**config.mk**
```make
export PLATFORM = asap7
export DESIGN_NAME = control_unit
export DESIGN_NICKNAME = d
export VERILOG_FILES = /design/src/rtl/control_unit.sv
export SDC_FILE = /design/constraint.sdc
export NUM_CORES = 1
export LEC_CHECK = 0
export ABC_AREA = 1
export ABC_CLOCK_PERIOD_IN_PS = 566
export BUFFER_PORTS_ARGS = -buffer_cell BUFx4_ASAP7_75t_R
export CORE_UTILIZATION = 40
export CORNER = TC
export DETAILED_ROUTE_END_ITERATION = 7
export PLACE_DENSITY = 0.69
export SLEW_MARGIN = 25
export SYNTH_ARGS = -nofsm -noshare
export SYNTH_HDL_FRONTEND = slang
export SYNTH_SLANG_ARGS = --single-unit
export TNS_END_PERCENT = 5
```
**constraint.sdc**
```tcl
# times in ps, capacitances in fF
create_clock -name clk -period 566 [get_ports clk]
set_input_delay 113.2 -clock clk [delete_from_list [all_inputs] [get_ports clk]]
set_output_delay 113.2 -clock clk [all_outputs]
set_load 0.5 [all_outputs]
```
**src/rtl/control_unit.sv**
```systemverilog
// -----------------------------------------------------------------------------
// control_unit
//   Multicycle FETCH -> DECODE -> EXECUTE -> WRITEBACK sequencer for the 16-bit
//   simple RISC CPU. It owns the PC and the instruction register, and drives
//   the ALU op, register-file addresses and write strobe, and the immediate
//   operand mux. HALT is terminal; only reset leaves it.
//
//   Ports
//     clk, reset          clock, async active-high reset
//     instr_addr/req      fetch address (PC) and request (FETCH only)
//     instr_data/valid    fetched word, qualified by valid (FETCH only)
//     alu_zero            ALU zero flag, sampled at the end of EXECUTE
//     rs1/rs2/rd_addr     register-file addresses, stable DECODE..WRITEBACK
//     ALUControl          ALU op, updated entering EXECUTE
//     alu_src_imm         ALU B operand select (imm) for ADDI
//     imm                 sign-extended immediate
//     reg_write           one-cycle write strobe in WRITEBACK
//     halted              sticky halt flag
//     illegal             one-cycle pulse in DECODE on opcodes 0x9..0xE
// -----------------------------------------------------------------------------
module control_unit #(
   parameter int                     PC_WIDTH = 8,
   parameter logic [PC_WIDTH-1:0]    RESET_PC = '0
) (
   input  logic                clk,
   input  logic                reset,
   output logic [PC_WIDTH-1:0] instr_addr,
   output logic                instr_req,
   input  logic [15:0]         instr_data,
   input  logic                instr_valid,
   input  logic                alu_zero,
   output logic [2:0]          rs1_addr,
   output logic [2:0]          rs2_addr,
   output logic [2:0]          rd_addr,
   output logic [2:0]          ALUControl,
   output logic                alu_src_imm,
   output logic [15:0]         imm,
   output logic                reg_write,
   output logic                halted,
   output logic                illegal
);

   typedef enum logic [2:0] {
      S_FETCH  = 3'd0,
      S_DECODE = 3'd1,
      S_EXEC   = 3'd2,
      S_WB     = 3'd3,
      S_HALT   = 3'd4
   } state_t;

   localparam logic [3:0] OP_ADDI = 4'h6;
   localparam logic [3:0] OP_BEQ  = 4'h7;
   localparam logic [3:0] OP_JMP  = 4'h8;
   localparam logic [3:0] OP_HALT = 4'hF;

   state_t              state_q;
   logic [15:0]         ir_q;
   logic [PC_WIDTH-1:0] pc_q, pc_d;
   logic [2:0]          rs1_q, rs2_q, rd_q, alu_ctl_q;
   logic [15:0]         imm_q;
   logic                src_imm_q, reg_write_q, halted_q, illegal_q, take_q;

   logic [3:0]          ir_op, in_op;
   logic [PC_WIDTH-1:0] br_off;

   assign ir_op  = ir_q[15:12];
   assign in_op  = instr_data[15:12];
   // imm6 sign-extended to PC width; PC arithmetic wraps naturally.
   assign br_off = PC_WIDTH'($signed(ir_q[5:0]));

   always_comb begin
      pc_d = pc_q + PC_WIDTH'(1);
      if (ir_op == OP_BEQ && take_q)
         pc_d = pc_q + PC_WIDTH'(1) + br_off;
      else if (ir_op == OP_JMP)
         pc_d = PC_WIDTH'(ir_q[11:0]);
   end

   always_ff @(posedge clk or posedge reset) begin
      if (reset) begin
         state_q     <= S_FETCH;
         ir_q        <= '0;
         pc_q        <= RESET_PC;
         rs1_q       <= '0;
         rs2_q       <= '0;
         rd_q        <= '0;
         imm_q       <= '0;
         alu_ctl_q   <= '0;
         src_imm_q   <= 1'b0;
         reg_write_q <= 1'b0;
         halted_q    <= 1'b0;
         illegal_q   <= 1'b0;
         take_q      <= 1'b0;
      end else begin
         case (state_q)
            S_FETCH: begin
               if (instr_valid) begin
                  // Decode fields are captured with the IR so they are
                  // already valid during the DECODE cycle.
                  ir_q      <= instr_data;
                  rs1_q     <= instr_data[8:6];
                  rs2_q     <= instr_data[5:3];
                  rd_q      <= instr_data[11:9];
                  imm_q     <= (in_op == OP_JMP) ? {{4{instr_data[11]}}, instr_data[11:0]}
                                                 : {{10{instr_data[5]}}, instr_data[5:0]};
                  illegal_q <= (in_op inside {[4'h9:4'hE]});
                  state_q   <= S_DECODE;
               end
            end
            S_DECODE: begin
               illegal_q <= 1'b0;
               // Only ALU-using ops touch ALUControl; others leave it held.
               if (ir_op <= OP_ADDI)
                  alu_ctl_q <= (ir_op == OP_ADDI) ? 3'b000 : ir_op[2:0];
               else if (ir_op == OP_BEQ)
                  alu_ctl_q <= 3'b001;
               src_imm_q <= (ir_op == OP_ADDI);
               state_q   <= S_EXEC;
            end
            S_EXEC: begin
               take_q      <= alu_zero;
               reg_write_q <= (ir_op <= OP_ADDI);
               state_q     <= S_WB;
            end
            S_WB: begin
               reg_write_q <= 1'b0;
               src_imm_q   <= 1'b0;
               if (ir_op == OP_HALT) begin
                  halted_q <= 1'b1;
                  state_q  <= S_HALT;
               end else begin
                  pc_q    <= pc_d;
                  state_q <= S_FETCH;
               end
            end
            S_HALT: begin
               state_q <= S_HALT;
            end
            default: state_q <= S_FETCH;
         endcase
      end
   end

   assign instr_addr  = pc_q;
   assign instr_req   = (state_q == S_FETCH);
   assign rs1_addr    = rs1_q;
   assign rs2_addr    = rs2_q;
   assign rd_addr     = rd_q;
   assign ALUControl  = alu_ctl_q;
   assign alu_src_imm = src_imm_q;
   assign imm         = imm_q;
   assign reg_write   = reg_write_q;
   assign halted      = halted_q;
   assign illegal     = illegal_q;

endmodule

```
**asap7_excerpts/config.mk**
```make
# Excerpt of asap7/config.mk
# A value set with ?= is a default, which the design's own settings replace.
export DONT_USE_CELLS          = *x1p*_ASAP7* *xp*_ASAP7*
export DONT_USE_CELLS          += SDF* ICG*
export IO_PLACER_H             ?= M4
export IO_PLACER_V             ?= M5
export MIN_ROUTING_LAYER       ?= M2
export MIN_CLK_ROUTING_LAYER   ?= M4
export MAX_ROUTING_LAYER       ?= M7
```
**asap7_excerpts/tech.lef**
```lef
# Excerpt of asap7/lef/asap7_tech_1x_201209.lef
LAYER M1
  TYPE ROUTING ;
  DIRECTION VERTICAL ;
  PITCH 0.036 ;
  WIDTH 0.018 ;
END M1
LAYER M2
  TYPE ROUTING ;
  DIRECTION HORIZONTAL ;
  WIDTH 0.018 ;
  PITCH 0.045 0.036 ;
END M2
LAYER M3
  TYPE ROUTING ;
  DIRECTION VERTICAL ;
  PITCH 0.036 ;
  WIDTH 0.018 ;
END M3
LAYER M4
  TYPE ROUTING ;
  DIRECTION HORIZONTAL ;
  PITCH 0.048 ;
  WIDTH 0.024 ;
END M4
LAYER M5
  TYPE ROUTING ;
  DIRECTION VERTICAL ;
  PITCH 0.048 ;
  WIDTH 0.024 ;
END M5
LAYER M6
  TYPE ROUTING ;
  DIRECTION HORIZONTAL ;
  PITCH 0.064 ;
  WIDTH 0.032 ;
END M6
LAYER M7
  TYPE ROUTING ;
  DIRECTION VERTICAL ;
  PITCH 0.064 ;
  WIDTH 0.032 ;
  TYPE ROUTING ;
  DIRECTION VERTICAL ;
END M7
# Excerpt of asap7/lef/asap7sc7p5t_28_R_1x_220121a.lef
SITE asap7sc7p5t
  CLASS CORE ;
  SIZE 0.054 BY 0.270 ;
END asap7sc7p5t
```
**asap7_excerpts/setRC.tcl**
```tcl
# Excerpt of asap7/setRC.tcl
# kohm/um and fF/um, for estimates until the routed wires are extracted.
set_layer_rc -layer M2 -resistance 4.62311E-02 -capacitance 1.84542E-01
set_layer_rc -layer M3 -resistance 3.63251E-02 -capacitance 1.53955E-01
set_layer_rc -layer M4 -resistance 2.03083E-02 -capacitance 1.89434E-01
set_layer_rc -layer M5 -resistance 1.93005E-02 -capacitance 1.71593E-01
set_layer_rc -layer M6 -resistance 1.18619E-02 -capacitance 1.76146E-01
set_layer_rc -layer M7 -resistance 1.25311E-02 -capacitance 1.47030E-01
set_wire_rc -signal -resistance 3.23151E-02 -capacitance 1.73323E-01
set_wire_rc -clock -resistance 5.13971E-02 -capacitance 1.44549E-01
```
**asap7_excerpts/cells.lib**
```liberty
/* Parts of the Liberty data used for synthesis and timing (excerpt, values as in the source).
   Cells: for some kinds of gate, the type with the most total area after synthesis (run 1). Some
   cells of the worst setup path after layout (run 1) are included. Some of that path's arcs have
   their delay table, in full. All files have the units and conditions of the first. Everything else
   is left out. */
/* asap7/lib/NLDM/asap7sc7p5t_AO_RVT_TT_nldm_211120.lib.gz */
library (asap7sc7p5t_AO_RVT_TT_nldm_211120) {
  delay_model : table_lookup;
  capacitive_load_unit (1,ff);
  leakage_power_unit : "1pW";
  time_unit : "1ps";
  voltage_unit : "1V";
  nom_temperature : 25;
  nom_voltage : 0.7;
  operating_conditions (PVT_0P7V_25C) {
    process : 1;
    temperature : 25;
    voltage : 0.7;
  }
  cell (AO21x1_ASAP7_75t_R) {
    area : 0.08748;
    leakage_power () {
      value : 121.333;
    }
    pin (Y) {
      direction : output;
      function : "(A1 * A2) + (B)";
    }
    pin (A1) {
      direction : input;
      capacitance : 0.556025;
    }
    pin (A2) {
      direction : input;
      capacitance : 0.57002;
    }
    pin (B) {
      direction : input;
      capacitance : 0.570737;
    }
  }
}
/* asap7/lib/NLDM/asap7sc7p5t_INVBUF_RVT_TT_nldm_220122.lib.gz */
library (asap7sc7p5t_INVBUF_RVT_TT_nldm_211120) {
  cell (INVx1_ASAP7_75t_R) {
    area : 0.04374;
    leakage_power () {
      value : 51.1588;
    }
    pin (Y) {
      direction : output;
      function : "!A";
    }
    pin (A) {
      direction : input;
      capacitance : 0.619928;
    }
  }
}
/* asap7/lib/NLDM/asap7sc7p5t_SEQ_RVT_TT_nldm_220123.lib */
library (asap7sc7p5t_SEQ_RVT_TT_nldm_220123) {
  lu_table_template (delay_template_7x7) {
    variable_1 : input_net_transition;
    variable_2 : total_output_net_capacitance;
  }
  cell (DFFASRHQNx1_ASAP7_75t_R) {
    area : 0.37908;
    leakage_power () {
      value : 288.555;
    }
    pin (QN) {
      direction : output;
      function : "IQN";
      timing () {
        related_pin : "CLK";
        timing_sense : non_unate;
        timing_type : rising_edge;
        cell_fall (delay_template_7x7) {
          index_1 ("5, 10, 20, 40, 80, 160, 320");
          index_2 ("0.72, 1.44, 2.88, 5.76, 11.52, 23.04, 46.08");
          values ( \
            "52.3163, 58.133, 67.2161, 80.6453, 102.26, 141.037, 216.121", \
            "54.0278, 59.8579, 68.9454, 82.3745, 103.994, 142.767, 217.848", \
            "57.3852, 63.2169, 72.3062, 85.7377, 107.359, 146.133, 221.215", \
            "63.0432, 68.8819, 77.9739, 91.4094, 113.046, 151.79, 226.828", \
            "71.2421, 77.1001, 86.1947, 99.6339, 121.274, 160.028, 235.072", \
            "82.509, 88.3227, 97.4044, 110.844, 132.466, 171.227, 246.26", \
            "97.6352, 103.419, 112.47, 125.896, 147.549, 186.348, 261.403" \
          );
        }
      }
    }
    pin (CLK) {
      direction : input;
      capacitance : 0.462899;
    }
    pin (D) {
      direction : input;
      capacitance : 0.561679;
    }
    pin (RESETN) {
      direction : input;
      capacitance : 0.73979;
    }
    pin (SETN) {
      direction : input;
      capacitance : 1.07945;
    }
    ff (IQN,IQNN) {
      clear : "!SETN";
      clocked_on : "CLK";
      next_state : "!D";
      preset : "!RESETN";
    }
  }
}
/* asap7/lib/NLDM/asap7sc7p5t_SIMPLE_RVT_TT_nldm_211120.lib.gz */
library (asap7sc7p5t_SIMPLE_RVT_TT_nldm_211120) {
  lu_table_template (delay_template_7x7_x1) {
    variable_1 : input_net_transition;
    variable_2 : total_output_net_capacitance;
  }
  cell (NOR2x1_ASAP7_75t_R) {
    area : 0.08748;
    pin (Y) {
      direction : output;
      function : "(!A * !B)";
      timing () {
        related_pin : "A";
        timing_sense : negative_unate;
        timing_type : combinational;
        cell_fall (delay_template_7x7_x1) {
          index_1 ("5, 10, 20, 40, 80, 160, 320");
          index_2 ("0.72, 1.44, 2.88, 5.76, 11.52, 23.04, 46.08");
          values ( \
            "8.83461, 11.2902, 16.0554, 25.5098, 44.2262, 81.657, 156.35", \
            "10.4794, 12.9493, 17.715, 27.2421, 45.9406, 83.2895, 157.99", \
            "13.661, 16.4268, 21.2972, 30.6636, 49.3392, 86.7716, 161.498", \
            "18.1092, 21.9899, 28.065, 37.7846, 56.781, 93.8669, 168.34", \
            "24.4864, 29.4085, 37.7984, 50.833, 71.2877, 108.57, 182.611", \
            "33.0952, 39.8485, 51.2644, 69.1063, 96.1583, 137.733, 211.773", \
            "45.3213, 54.3711, 69.6452, 93.8672, 130.264, 186.34, 269.013" \
          );
        }
      }
    }
    pin (A) {
      direction : input;
      capacitance : 1.00136;
    }
    pin (B) {
      direction : input;
      capacitance : 1.01718;
    }
  }
}
```
* Cells and area after synthesis (run 1), for the excerpt's cell types
** Instances and area
- DFFASRHQNx1 :: count 41, area of all instances 15.542 µm²
- INVx1 :: count 54, area of all instances 2.362 µm²
- AO21x1 :: count 25, area of all instances 2.187 µm²
- NOR2x1 :: count 15, area of all instances 1.312 µm²
- other types (27) :: count 153, area of all instances 16.228 µm²
- all cells :: count 288, area of all instances 37.631 µm²

* Cell delays on the worst setup path of the routed design (run 1)
Extracted parasitics: loads include the wires, and delays are computed at the effective capacitance, not at the whole load.
** Start of the path
- Path kind :: register to output
- Launch clock arrival :: 52.9 ps
** Arcs
- DFFASRHQNx1 :: timing arc CLK to QN, edges rise to fall, wire delay to the input 0.0 ps, input transition 36.9 ps, load capacitance 4.59 fF, arc delay 84.9 ps, output arrival 137.8 ps
- INVx1 :: timing arc A to Y, edges fall to rise, wire delay to the input 0.3 ps, input transition 51.7 ps, load capacitance 3.20 fF, arc delay 32.6 ps, output arrival 170.8 ps
- NOR2x1 :: timing arc A to Y, edges rise to fall, wire delay to the input 0.2 ps, input transition 40.0 ps, load capacitance 13.65 fF, arc delay 62.4 ps, output arrival 233.4 ps
- BUFx4 :: timing arc A to Y, edges fall to fall, wire delay to the input 2.3 ps, input transition 105.3 ps, load capacitance 0.65 fF, arc delay 53.1 ps, output arrival 288.8 ps
** End of the path
- Arrival :: 288.8 ps
- Data required time :: 452.8 ps
- Slack :: 164.0 ps

==> results.md, run 1 <==
- Outcome: complete, no violations
- Max_cap viols: 0
- Final Setup Violations: 0
- Placed standard-cell area: 45.81 sq um
- Initial Util: 41.20%
- Vias per Instance: 6.039
- Crit path time final: 402.0 ps
- Pleak: 31.31 nW
- Peak VDD IR: 3.095 mV
- Syn_area_per_cell: 0.1307 sq um
- Worst path cell trace: INVx1, NOR2x1, BUFx4
- Largest family of logic cells by synthesized area: compound AO/OA/AOI/OAI gates
- Hold crit path type: reg2reg
- Post-DP HPWL: 585.4 um
- Distinct cell type count after synthesis: 31
- Internal power: 0.3356 mW
- Seq cells post-synth: 41
- Synthesized area: 37.63 sq um
- CP Buf/Inv Count: 2
- Routed WL: 734 um
- Max Transition Viols Final: 0
- CTS tree: done
- CP max stage cell: DFFASRHQNx1
- Share of layout cells above drive strength 1: 28.84%
- Share of power burned in the clock network: 7.6%
- Xor-xnor portion of the synthesized cell area: 3.448%
- Area share of fa/ha/maj cells after synthesis: 1.085%
- Sequential fraction of the synthesis area: 41.30%
- Ports: 61
- Kind of critical path: reg2out
- Synth-to-Final Area Change: 23.44%
- Synth Instances: 288
- Largest area contributor in the netlist: DFFASRHQNx1
- Core box area: 91.34 sq um
- DR DRC count: 0
- Simple-Gate Fraction of Synth Area: 20.53%
- Antenna Nets Post-Route: 0
- CP Launch Type: register
- TNS Setup: 0 ps
- Hold Fails Final Rpt: 0
- Worst-skew pair later-pin latency: 54 ps
- Die X: 11.70 um
- Fmax achieved: 2487 MHz
- Vias in the first global route: 2,573
- Async SR Flop Fraction: 100.0%
- Main synth FF type: DFFASRHQNx1
- Switching power total: 0.2511 mW
- # rows: 35
- Drt pass-1 iters: 4
- Port Buffer Count: 60
- Root buffer cell: BUFx2
- CTS sink cnt: 41
- Max Root-Sink Buffers: 2
- Die Area: 136.9 sq um
- Hold buffer count at cts: 0
- Switching share of power: 42.79%
- CP top delay family: buffers and inverters
- Vias after detailed routing: 2,663
- Synthesis Warnings: 1
- Top post-synthesis cells by count: 54 x INVx1, 41 x DFFASRHQNx1, 25 x AO21x1, 25 x BUFx2
- Pin count of the biggest net entering global routing: 23
- Final worst slack: 164.0 ps
- First-pass GRT wire length: 1.197 mm
- Synth top area cells: DFFASRHQNx1 41%, INVx1 6.3%, AO21x1 5.8%
- H-tree depth: 2
- Clock Skew: 5.165 ps
- Post-synthesis compound-gate area fraction: 21.46%
- Pre-CTS setup slack: 206.6 ps
- Worst setup EP type: output pin
- Setup Buffers After CTS: 0
- Post-route cell area: 46.45 sq um
- Seq pwr share: 29.0%
- CP max FO: 19
- Final worst-path cycle share: 71.03%
- Combinational Power Share: 63.4%
- Pwr dens: 12,630 nW/um^2
- Count leader, synth: INVx1
- Initial DRC count: 59
- Max incr delay on CP: 85 ps
- Post-synth top area share: 41.30%
- Slew headroom: 44.59%
- # nets final: 393
- CP arrival: 289 ps
- Die Span Y: 11.70 um
- Worst EP required: 453 ps
- Worst Tran Pin Value: 177.3 ps
- Fillers: 506
- Gpl congestion: 0.5412
- # diodes: 0
- Post-CTS Resized: 0
- Clock slew at reported path FFs: 37 ps
- WL per Instance: 1.664 um
- RSZ-0062 raised after global routing: false
- GRT Overall Usage: 6.719%
- CTS buffer count: 5
- Total gr overflow: 0
## path summary, 6_finish.rpt
path                                    start            end  slack [ps]  cells after the start
worst max register to register  instr_addr[0]  instr_addr[7]         206                     10
min in group asynchronous               reset        ir_q[9]         102                      2
max in group asynchronous               reset  instr_addr[1]         357                      3
worst min register to register      reg_write      reg_write          67                      2
worst min-delay path                reg_write      reg_write          67                      2
worst max-delay path               state_q[0]      instr_req         164                      3
## cell usage in the layout, fill, tap and decap left out, types with 2 or more instances in the layout
| master | n |
|---|---|
| AOI221x1 | 4 |
| AOI21x1 | 12 |
| XOR2x2 | 5 |
| DFFASRHQNx1 | 41 |
| NOR2x2 | 4 |
| OR2x2 | 3 |
| NAND2x1 | 21 |
| AND4x1 | 2 |
| BUFx4 | 60 |
| FAx1 | 2 |
| OAI21x1 | 5 |
| AO221x1 | 6 |
| AND2x4 | 2 |
| AND3x1 | 21 |
| OR3x1 | 2 |
| BUFx2 | 5 |
| INVx2 | 6 |
| AND2x2 | 7 |
| AOI22x1 | 6 |
| OA211x2 | 3 |
| TIEHIx1 | 41 |
| AO21x1 | 25 |
| AO32x1 | 3 |
| INVx1 | 54 |
| XNOR2x2 | 2 |
| OA21x2 | 5 |
| NOR2x1 | 15 |
| NAND2x2 | 2 |
## kinds of logic after synthesis
group	Yosys count
buffers and inverters	85
and+or+nand+nor	81
AOI/OAI and AO/OA	70
DFF	41
xor gates and xnor gates	8
adders and majority gates	2
other	1
## state kept, by name (all words and copies together), names as in the netlist
name and flops:
imm 6, state_q 3, alu_src_imm 1, reg_write 1, instr_addr 8, ir_q 16
halted 1, illegal 1, ALUControl 3, take_q 1
## worst reg2reg max path, delay by kind of cell, from the launching register on
family                   cells  stage delay [ps]
adder cells (fa/ha/maj)      2               94
flip-flops                   1               84
AO/OA/AOI/OAI                4               64
XOR/XNOR                     1               51
AND/OR/NAND/NOR              2               30
buffers and inverters        1               21
## power by group through the flow
stage	combinational (mW)	sequential [mW]	clock, mW
finish	0.372	0.170	0.0447
global route	0.392	0.172	0.0477
CTS	0.376	0.170	0.0457
detailed placement	0.375	0.173	0
global placement	0.371	0.172	0
floorplan	0.298	0.169	0
## through the flow
| stage | hold WS (ps) | std cells | total power, mW | utilization (%) |
|---|---|---|---|---|
| 2_1_floorplan | 66.60 | 328 | 0.4670 | - |
| 3_3_place_gp | 68.16 | 434 | 0.5433 | 50.15 |
| 3_5_place_dp | 68.96 | 434 | 0.5479 | 50.15 |
| 4_1_cts | 67.12 | 441 | 0.5915 | 50.85 |
| 5_1_grt | 68.86 | 441 | 0.6127 | 50.85 |
| 6_report | 67.31 | 441 | 0.5867 | 50.85 |
## cell type report
class | count | area, sq um | area share (%)
tap | 70 | 2.041 | 4.394
inverter | 60 | 2.712 | 5.838
timing repair buffer | 61 | 6.211 | 13.37
multi-input combinational | 161 | 17.51 | 37.70
clock inverter | 1 | 0.07290 | 0.1569
sequential | 41 | 15.54 | 33.46
tie | 41 | 1.793 | 3.861
clock buffer | 6 | 0.5686 | 1.224
## layer usage
| layer | share of wire (%) | global-route usage, % | wire [um] |
|---|---|---|---|
| M5 | 4.1 | 1.948 | 30 |
| M3 | 48 | 13.39 | 350 |
| M6 | 0 | 0 | 0 |
| M7 | 0 | 0 | 0 |
| M4 | 11 | 2.939 | 83 |
| M2 | 37 | 14.66 | 270 |
(Power assumes the default switching activity.)
==> run 2: changes to the inputs <==
- ABC_AREA: 1 -> 0
- ABC_CLOCK_PERIOD_IN_PS: 566 -> 390
- PLACE_DENSITY: 0.69 -> 0.68
- clock period: 566 -> 390 ps (I/O delays scaled with it)
==> results.md, run 2 <==
- Final worst-path cycle share: 102.5%
- GRT Overall Usage: 7.084% (was 6.719%)
- M2 Wirelength: 331 um (was 270 um)
- # rows: 36 (was 35)
- Peak VDD IR: 5.777 mV (was 3.095 mV)
- Failing checks: setup timing
- Clock slew at reported path FFs: 43 ps (was 37 ps)
- Drt pass-1 iters: 4 (unchanged)
- Hold Path End: take_q (was reg_write)
- Initial DRC count: 59 (unchanged)
- Worst setup EP type: register (was output pin)
- WL per Instance: 1.695 um (was 1.664 um)
- Routed wl M3: 392 um (was 350 um)
- Hold Path Stages: 4 (was 2)
- Placed standard-cell area: 48.84 sq um (was 45.81 sq um)
- R2R setup slack: -10 ps (was 206 ps)
- Clock Skew: 6.613 ps (was 5.165 ps)
- Main synth FF type: DFFASRHQNx1 (unchanged)
- Worst Tran Pin Value: 135.8 ps (was 177.3 ps)
- Pleak: 38.02 nW (was 31.31 nW)
- Largest reg by FF count: ir_q (unchanged)
- Gpl congestion: 0.5395 (was 0.5412)
- FF/Latch Area: 15.54 sq um (unchanged)
- CTS tree: done (unchanged)
- Worst path cell trace: BUFx3, OR3x1, AND2x4, FAx1, BUFx3, NOR2x2, AOI21x1, AO21x1, OR2x2, AND5x1, OR5x1, OA21x2 (was INVx1, NOR2x1, BUFx4)
- Vias in the first global route: 2,929 (was 2,573)
- Post-DP HPWL: 637.1 um (was 585.4 um)
- CTS sink cnt: 41 (unchanged)
- Die Area: 144.1 sq um (was 136.9 sq um)
- Switching share of power: 38.11% (was 42.79%)
- Async SR Flop Fraction: 100.0% (unchanged)
- Pwr dens: 19,070 nW/um^2 (was 12,630 nW/um^2)
- Crit path time final: 399.8 ps
- Distinct cell type count after synthesis: 32 (was 31)
- Antenna Nets Post-Route: 0 (unchanged)
- # nets final: 437 (was 393)
- Synth-to-Final Area Change: 25.77% (was 23.44%)
- Synth Instances: 317 (was 288)
- Max_cap viols: 0 (unchanged)
- Synthesis Warnings: 1 (unchanged)
- Seq cells post-synth: 41 (unchanged)
- Ports: 61 (unchanged)
- Fmax achieved: 2501 MHz
- First-pass GRT wire length: 1.379 mm (was 1.197 mm)
- Hold buffer count at cts: 0 (unchanged)
- Root buffer cell: BUFx2 (unchanged)
- Vias per Instance: 6.346 (was 6.039)
- Pin count of the biggest net entering global routing: 42 (was 23)
- Max Transition Viols Final: 0 (unchanged)
- M4 routed WL: 76 um (was 83 um)
- Routed WL: 827 um (was 734 um)
- Max Root-Sink Buffers: 2 (unchanged)
- Multi-input logic area: 19.83 sq um (was 17.51 sq um)
- CTS buffer count: 5 (unchanged)
- H-tree depth: 2 (unchanged)
- Initial Util: 41.47% (was 41.20%)
- Sequential fraction of the synthesis area: 38.81% (was 41.30%)
- Hold Fails Final Rpt: 0 (unchanged)
- Worst EP required: 430 ps (was 453 ps)
- CP max stage cell: DFFASRHQNx1 (unchanged)
- Worst-skew pair later-pin latency: 56 ps (was 54 ps)
- Die X: 12.01 um (was 11.70 um)
- DR DRC count: 0 (unchanged)
- Synth top area cells: DFFASRHQNx1 39%, OA21x2 9.4%, INVx1 5.7% (was DFFASRHQNx1 41%, INVx1 6.3%, AO21x1 5.8%)
- # diodes: 0 (unchanged)
- Outcome: finished, violations left (was complete, no violations)
- Top post-synthesis cells by count: 52 x INVx1, 41 x DFFASRHQNx1, 37 x OA21x2, 31 x BUFx2, 18 x OR3x1 (was 54 x INVx1, 41 x DFFASRHQNx1, 25 x AO21x1, 25 x BUFx2)
- Count leader, synth: INVx1 (unchanged)
- Kind of critical path: reg2reg (was reg2out)
- Die Span Y: 12.01 um (was 11.70 um)
- Placed cell count: 471 (was 434)
- Post-synth top area share: 38.81% (was 41.30%)
- Combinational Power Share: 66.2% (was 63.4%)
- CP Launch Type: register (unchanged)
- Share of layout cells above drive strength 1: 42.07% (was 28.84%)
- Core box area: 96.58 sq um (was 91.34 sq um)
- Switching power total: 0.3660 mW (was 0.2511 mW)
- RSZ-0062 raised after global routing: true (was false)
- Share of power burned in the clock network: 6.5% (was 7.6%)
- Post-route cell area: 50.37 sq um (was 46.45 sq um)
- Worst r2r path cells: 12 (was 10)
- Final worst slack: -9.828 ps (was 164.0 ps)
- Slew headroom: 57.56% (was 44.59%)
- Largest register FFs: 16 (unchanged)
- CP max FO: 4 (was 19)
- Internal power: 0.5944 mW (was 0.3356 mW)
- CP dominant cell by count: BUFx3
- RR Startpoint: instr_addr[0] (unchanged)
- Fillers: 545 (was 506)
- Final cell count without fillers: 488 (was 441)
- Final Setup Violations: 1 (was 0)
- Most frequent cells in the layout: 60 x BUFx4, 52 x INVx1, 41 x DFFASRHQNx1, 41 x TIEHIx1, 37 x OA21x2 (was 60 x BUFx4, 54 x INVx1, 41 x DFFASRHQNx1, 41 x TIEHIx1, 25 x AO21x1)
- Total gr overflow: 0 (unchanged)
- Largest area contributor in the netlist: DFFASRHQNx1 (unchanged)
- Worst hold start: alu_zero (was reg_write)
- Commonest non-fill, non-tap cell in the layout: BUFx4 (unchanged)
- Max incr delay on CP: 75 ps (was 85 ps)
- Hold crit path type: in2reg (was reg2reg)
- CP arrival: 440 ps (was 289 ps)
- Syn_area_per_cell: 0.1263 sq um (was 0.1307 sq um)
- Port Buffer Count: 60 (unchanged)
- Vias after detailed routing: 3,097 (was 2,663)
- RR Endpoint: instr_addr[7] (unchanged)
- Synthesized area: 40.05 sq um (was 37.63 sq um)
- Seq pwr share: 27.3% (was 29.0%)
## run 2: cell count changes in the layout (fill, tap and decap cells not counted), moves of 7 or more
cell     delta
AOI21x1     -7
AO21x1      -9
AND4x1      +9
OR3x1      +16
NAND2x1     -8
OA21x2     +32
NOR2x1      -7
BUFx3      +23
OR2x2      +13
AND3x1     -13
## run 2: worst max-delay path by stage
stage | startpoint | to | slack, ps
floorplan | instr_addr[1] | instr_addr[7] | -17
global placement | instr_addr[0] | instr_addr[7] | -10
detailed placement | instr_addr[0] | instr_addr[7] | -16
CTS | instr_addr[0] | instr_addr[7] | -11
global route | instr_addr[0] | instr_addr[7] | -20
finish | instr_addr[0] | instr_addr[7] | -10
## run 2: power groups by stage
| stage | logic [mW] | clock network, mW | registers [mW] |
|---|---|---|---|
| after global placement | 0.597 | 0 | 0.267 |
| after CTS | 0.625 | 0.0639 | 0.262 |
| final | 0.636 | 0.0622 | 0.262 |
| after global routing | 0.668 | 0.0678 | 0.267 |
| after detailed placement | 0.601 | 0 | 0.269 |
| after floorplan | 0.484 | 0 | 0.250 |
## run 2: cell families after synthesis
family | share of synthesized area (%)
AOI/OAI and AO/OA | 21.04
buffers and inverters | 11.90
and+or+nand+nor | 22.10
DFF | 38.81
adders and majority gates | 2.002
other | 0.1092
xor gates and xnor gates | 4.041
## run 2: layer usage
layer  part of all wire, %  vias to the layer above  global-route usage (%)
M1                       -                     1190                       -
M4                     9.2                       32                   2.444
M2                      40                     1705                   16.54
M5                     3.1                        0                   1.824
M3                      47                      170                   13.86
M7                       0                        -                       0
M6                       0                        0                       0
## run 2: per-stage QoR
step	TNS [ps]	utilization (%)	hold WS (ps)	total power [mW]	worst slack, ps
floorplan	-19.19	-	53.89	0.7347	-17.23
global placement	-10.26	50.57	55.97	0.8638	-10.26
detailed placement	-16.55	50.57	55.98	0.8699	-15.62
CTS	-10.86	51.74	50.95	0.9513	-10.86
global route	-26.59	52.16	48.17	1.003	-20.41
finish	-9.828	52.16	53.18	0.9605	-9.828
## run 2: critical path, delay by kind of cell (launching register included)
kind | cells | cell delay [ps]
AND/OR/NAND/NOR | 6 | 159
flip-flops | 1 | 75
AO/OA/AOI/OAI | 3 | 57
buffers and inverters | 2 | 60
adder cells (fa/ha/maj) | 1 | 33
## run 2: cell type report
| cell class | instances | share of cell area, % |
|---|---|---|
| multi-input cells | 190 | 39.36 |
| flip-flops and latches | 41 | 30.85 |
| repair buffers | 84 | 16.32 |
| inverters | 52 | 4.515 |
| well taps | 72 | 4.168 |
| tie cells | 41 | 3.560 |
| clock buffers | 6 | 0.8683 |
| clock inverters | 2 | 0.3473 |
## run 2: what timing repair did
item,4_1_cts,5_1_grt
setup endpoints to repair,2,2
gates cloned,0,0
setup buffers,5,4
pin swaps,4,7
gates resized for setup,2,1
==> run 3: changes to the inputs <==
- CELL_PAD_IN_SITES_DETAIL_PLACEMENT: unset -> 1
- CELL_PAD_IN_SITES_GLOBAL_PLACEMENT: unset -> 2
- CORE_UTILIZATION: 40 -> 36
- PLACE_DENSITY: 0.68 -> 0.88
==> results.md, run 3 (synthesis gave the netlist of run 2 again) <==
- Seq pwr share: 27.2% (was 27.3%)
- Hold Fails Final Rpt: 0 (unchanged)
- Clock Skew: 6.170 ps (was 6.613 ps)
- # diodes: 0 (unchanged)
- Most frequent cells in the layout: 60 x BUFx4, 52 x INVx1, 41 x DFFASRHQNx1, 41 x TIEHIx1, 37 x OA21x2 (unchanged)
- Vias in the first global route: 3,073 (was 2,929)
- CTS tree: done (unchanged)
- Worst r2r path cells: 12 (unchanged)
- Vias after detailed routing: 3,096 (was 3,097)
- Pre-CTS setup slack: -13.85 ps (was -15.62 ps)
- Vias per Instance: 6.305 (was 6.346)
- Max Root-Sink Buffers: 2 (unchanged)
- Internal power: 0.5976 mW (was 0.5944 mW)
- CP max FO: 4 (unchanged)
- Max Transition Viols Final: 0 (unchanged)
- Largest register FFs: 16 (unchanged)
- Port Buffer Count: 60 (unchanged)
- Pleak: 38.12 nW (was 38.02 nW)
- TNS Setup: -24.59 ps (was -9.828 ps)
- Largest reg by FF count: ir_q (unchanged)
- Die X: 12.55 um (was 12.01 um)
- Fillers: 742 (was 545)
- H-tree depth: 2 (unchanged)
- Slew headroom: 52.56% (was 57.56%)
- # rows: 38 (was 36)
- Drt pass-1 iters: 4 (unchanged)
- Routed wl M3: 464 um (was 392 um)
- CTS buffer count: 5 (unchanged)
- Post-DP HPWL: 705.7 um (was 637.1 um)
- Synth-to-Final Area Change: 26.07% (was 25.77%)
- Setup crit end: instr_addr[7] (unchanged)
- First-pass GRT wire length: 1.475 mm (was 1.379 mm)
- M2 Wirelength: 369 um (was 331 um)
- Worst-skew pair later-pin latency: 58 ps (was 56 ps)
- Switching share of power: 38.38% (was 38.11%)
- Commonest non-fill, non-tap cell in the layout: BUFx4 (unchanged)
- Hold crit path type: in2reg (unchanged)
- Combinational Power Share: 65.4% (was 66.2%)
- GRT Overall Usage: 7.072% (was 7.084%)
- CP arrival: 449 ps (was 440 ps)
- Worst setup EP type: register (unchanged)
- Core box area: 107.5 sq um (was 96.58 sq um)
- Share of layout cells above drive strength 1: 41.93% (was 42.07%)
- CTS sink cnt: 41 (unchanged)
- Ports: 61 (unchanged)
- Final Setup Violations: 2 (was 1)
- Switching power total: 0.3721 mW (was 0.3660 mW)
- Hold buffer count at cts: 0 (unchanged)
- DR DRC count: 0 (unchanged)
- Initial Util: 37.26% (was 41.47%)
- Final worst slack: -17.15 ps (was -9.828 ps)
- WL per Instance: 1.888 um (was 1.695 um)
- Clock slew at reported path FFs: 45 ps (was 43 ps)
- RR Startpoint: instr_addr[0] (unchanged)
- Final worst-path cycle share: 104.4% (was 102.5%)
- Fmax achieved: 2456 MHz (was 2501 MHz)
- Antenna Nets Post-Route: 0 (unchanged)
- Gpl congestion: 0.5356 (was 0.5395)
- Peak VDD IR: 5.238 mV (was 5.777 mV)
- Die Span Y: 12.55 um (was 12.01 um)
- RSZ-0062 raised after global routing: true (unchanged)
- Outcome: finished, violations left (unchanged)
- Kind of critical path: reg2reg (unchanged)
- RR Endpoint: instr_addr[7] (unchanged)
- Initial DRC count: 47 (was 59)
- CP Launch Type: register (unchanged)
- Share of power burned in the clock network: 7.4% (was 6.5%)
- # nets final: 436 (was 437)
- Crit path launch: instr_addr[0] (unchanged)
- Failing checks: setup timing (unchanged)
- Routed WL: 927 um (was 827 um)
- Pwr dens: 19,210 nW/um^2 (was 19,070 nW/um^2)
- Crit path time final: 407.2 ps (was 399.8 ps)
- Worst Tran Pin Value: 151.8 ps (was 135.8 ps)
- Max_cap viols: 0 (unchanged)
- Die Area: 157.4 sq um (was 144.1 sq um)
- Worst EP required: 432 ps (was 430 ps)
- R2R setup slack: -17 ps (was -10 ps)
- Root buffer cell: BUFx2 (unchanged)
- Pin count of the biggest net entering global routing: 42 (unchanged)
- Total gr overflow: 0 (unchanged)
- M4 routed WL: 61 um (was 76 um)
-- run 3: cell count changes in the layout (fill, tap and decap cells not counted), sizes merged --
cell,change
BUF,-1
-- run 3: worst min path at each step --
stage                         from       to  slack (ps)  cells after the start
floorplan                   halted   halted          54                      1
global placement            halted   halted          56                      1
detailed placement          halted   halted          56                      1
CTS                 instr_data[15]  illegal          51                      2
global route        instr_data[15]  illegal          48                      2
finish              instr_data[15]  illegal          52                      2
-- run 3: power by group through the flow --
stage	sequential, mW	combinational (mW)	clock, mW
floorplan	0.250	0.484	0
global placement	0.267	0.614	0
detailed placement	0.268	0.621	0
CTS	0.264	0.638	0.0723
global route	0.268	0.667	0.0754
finish	0.264	0.635	0.0715
-- run 3: layout make-up --
class	instances	area [sq um]	area share [%]
Clock buffer	6	0.5686	1.126
Timing Repair Buffer	83	8.136	16.11
Multi-Input combinational cell	190	19.81	39.24
Tie cell	41	1.793	3.552
Tap cell	76	2.216	4.389
Inverter	52	2.274	4.505
Clock inverter	2	0.1458	0.2888
Sequential cell	41	15.54	30.78
-- run 3: layer usage --
layer | vias to the layer above | part of all wire, % | global-route usage [%]
M3 | 143 | 50 | 14.77
M4 | 37 | 6.6 | 2.156
M5 | 0 | 3.3 | 1.970
M2 | 1728 | 40 | 15.44
M6 | 0 | 0 | 0
M1 | 1188 | - | -
M7 | - | 0 | 0
-- run 3: worst max-delay path, stage by stage (launching register included) --
cell and delay (ps):
DFFASRHQNx1 71, BUFx3 28, OR3x1 33, AND2x2 26
FAx1 41, BUFx3 34, NOR2x2 11, AOI21x1 16
AO21x1 22, OR2x2 27, AND5x1 40, OR5x1 20
OA21x2 21
-- run 3: timing repair --
item                                    in CTS  in global routing
pin swaps                                    6                  5
setup buffers                                3                  1
endpoints found under the setup margin       2                  2
resized for setup                            2                  0
-- run 3: metrics by stage --
step	instances	area, sq um	utilization, %	total power [mW]	hold slack [ps]
after floorplan	357	41.87	-	0.7347	53.89
after global placement	479	49.31	45.88	0.8811	55.96
after detailed placement	479	49.31	45.88	0.8893	56.18
after CTS	490	50.40	46.89	0.9741	50.58
after global routing	491	50.49	46.98	1.010	48.46
final	491	50.49	46.98	0.9697	52.47
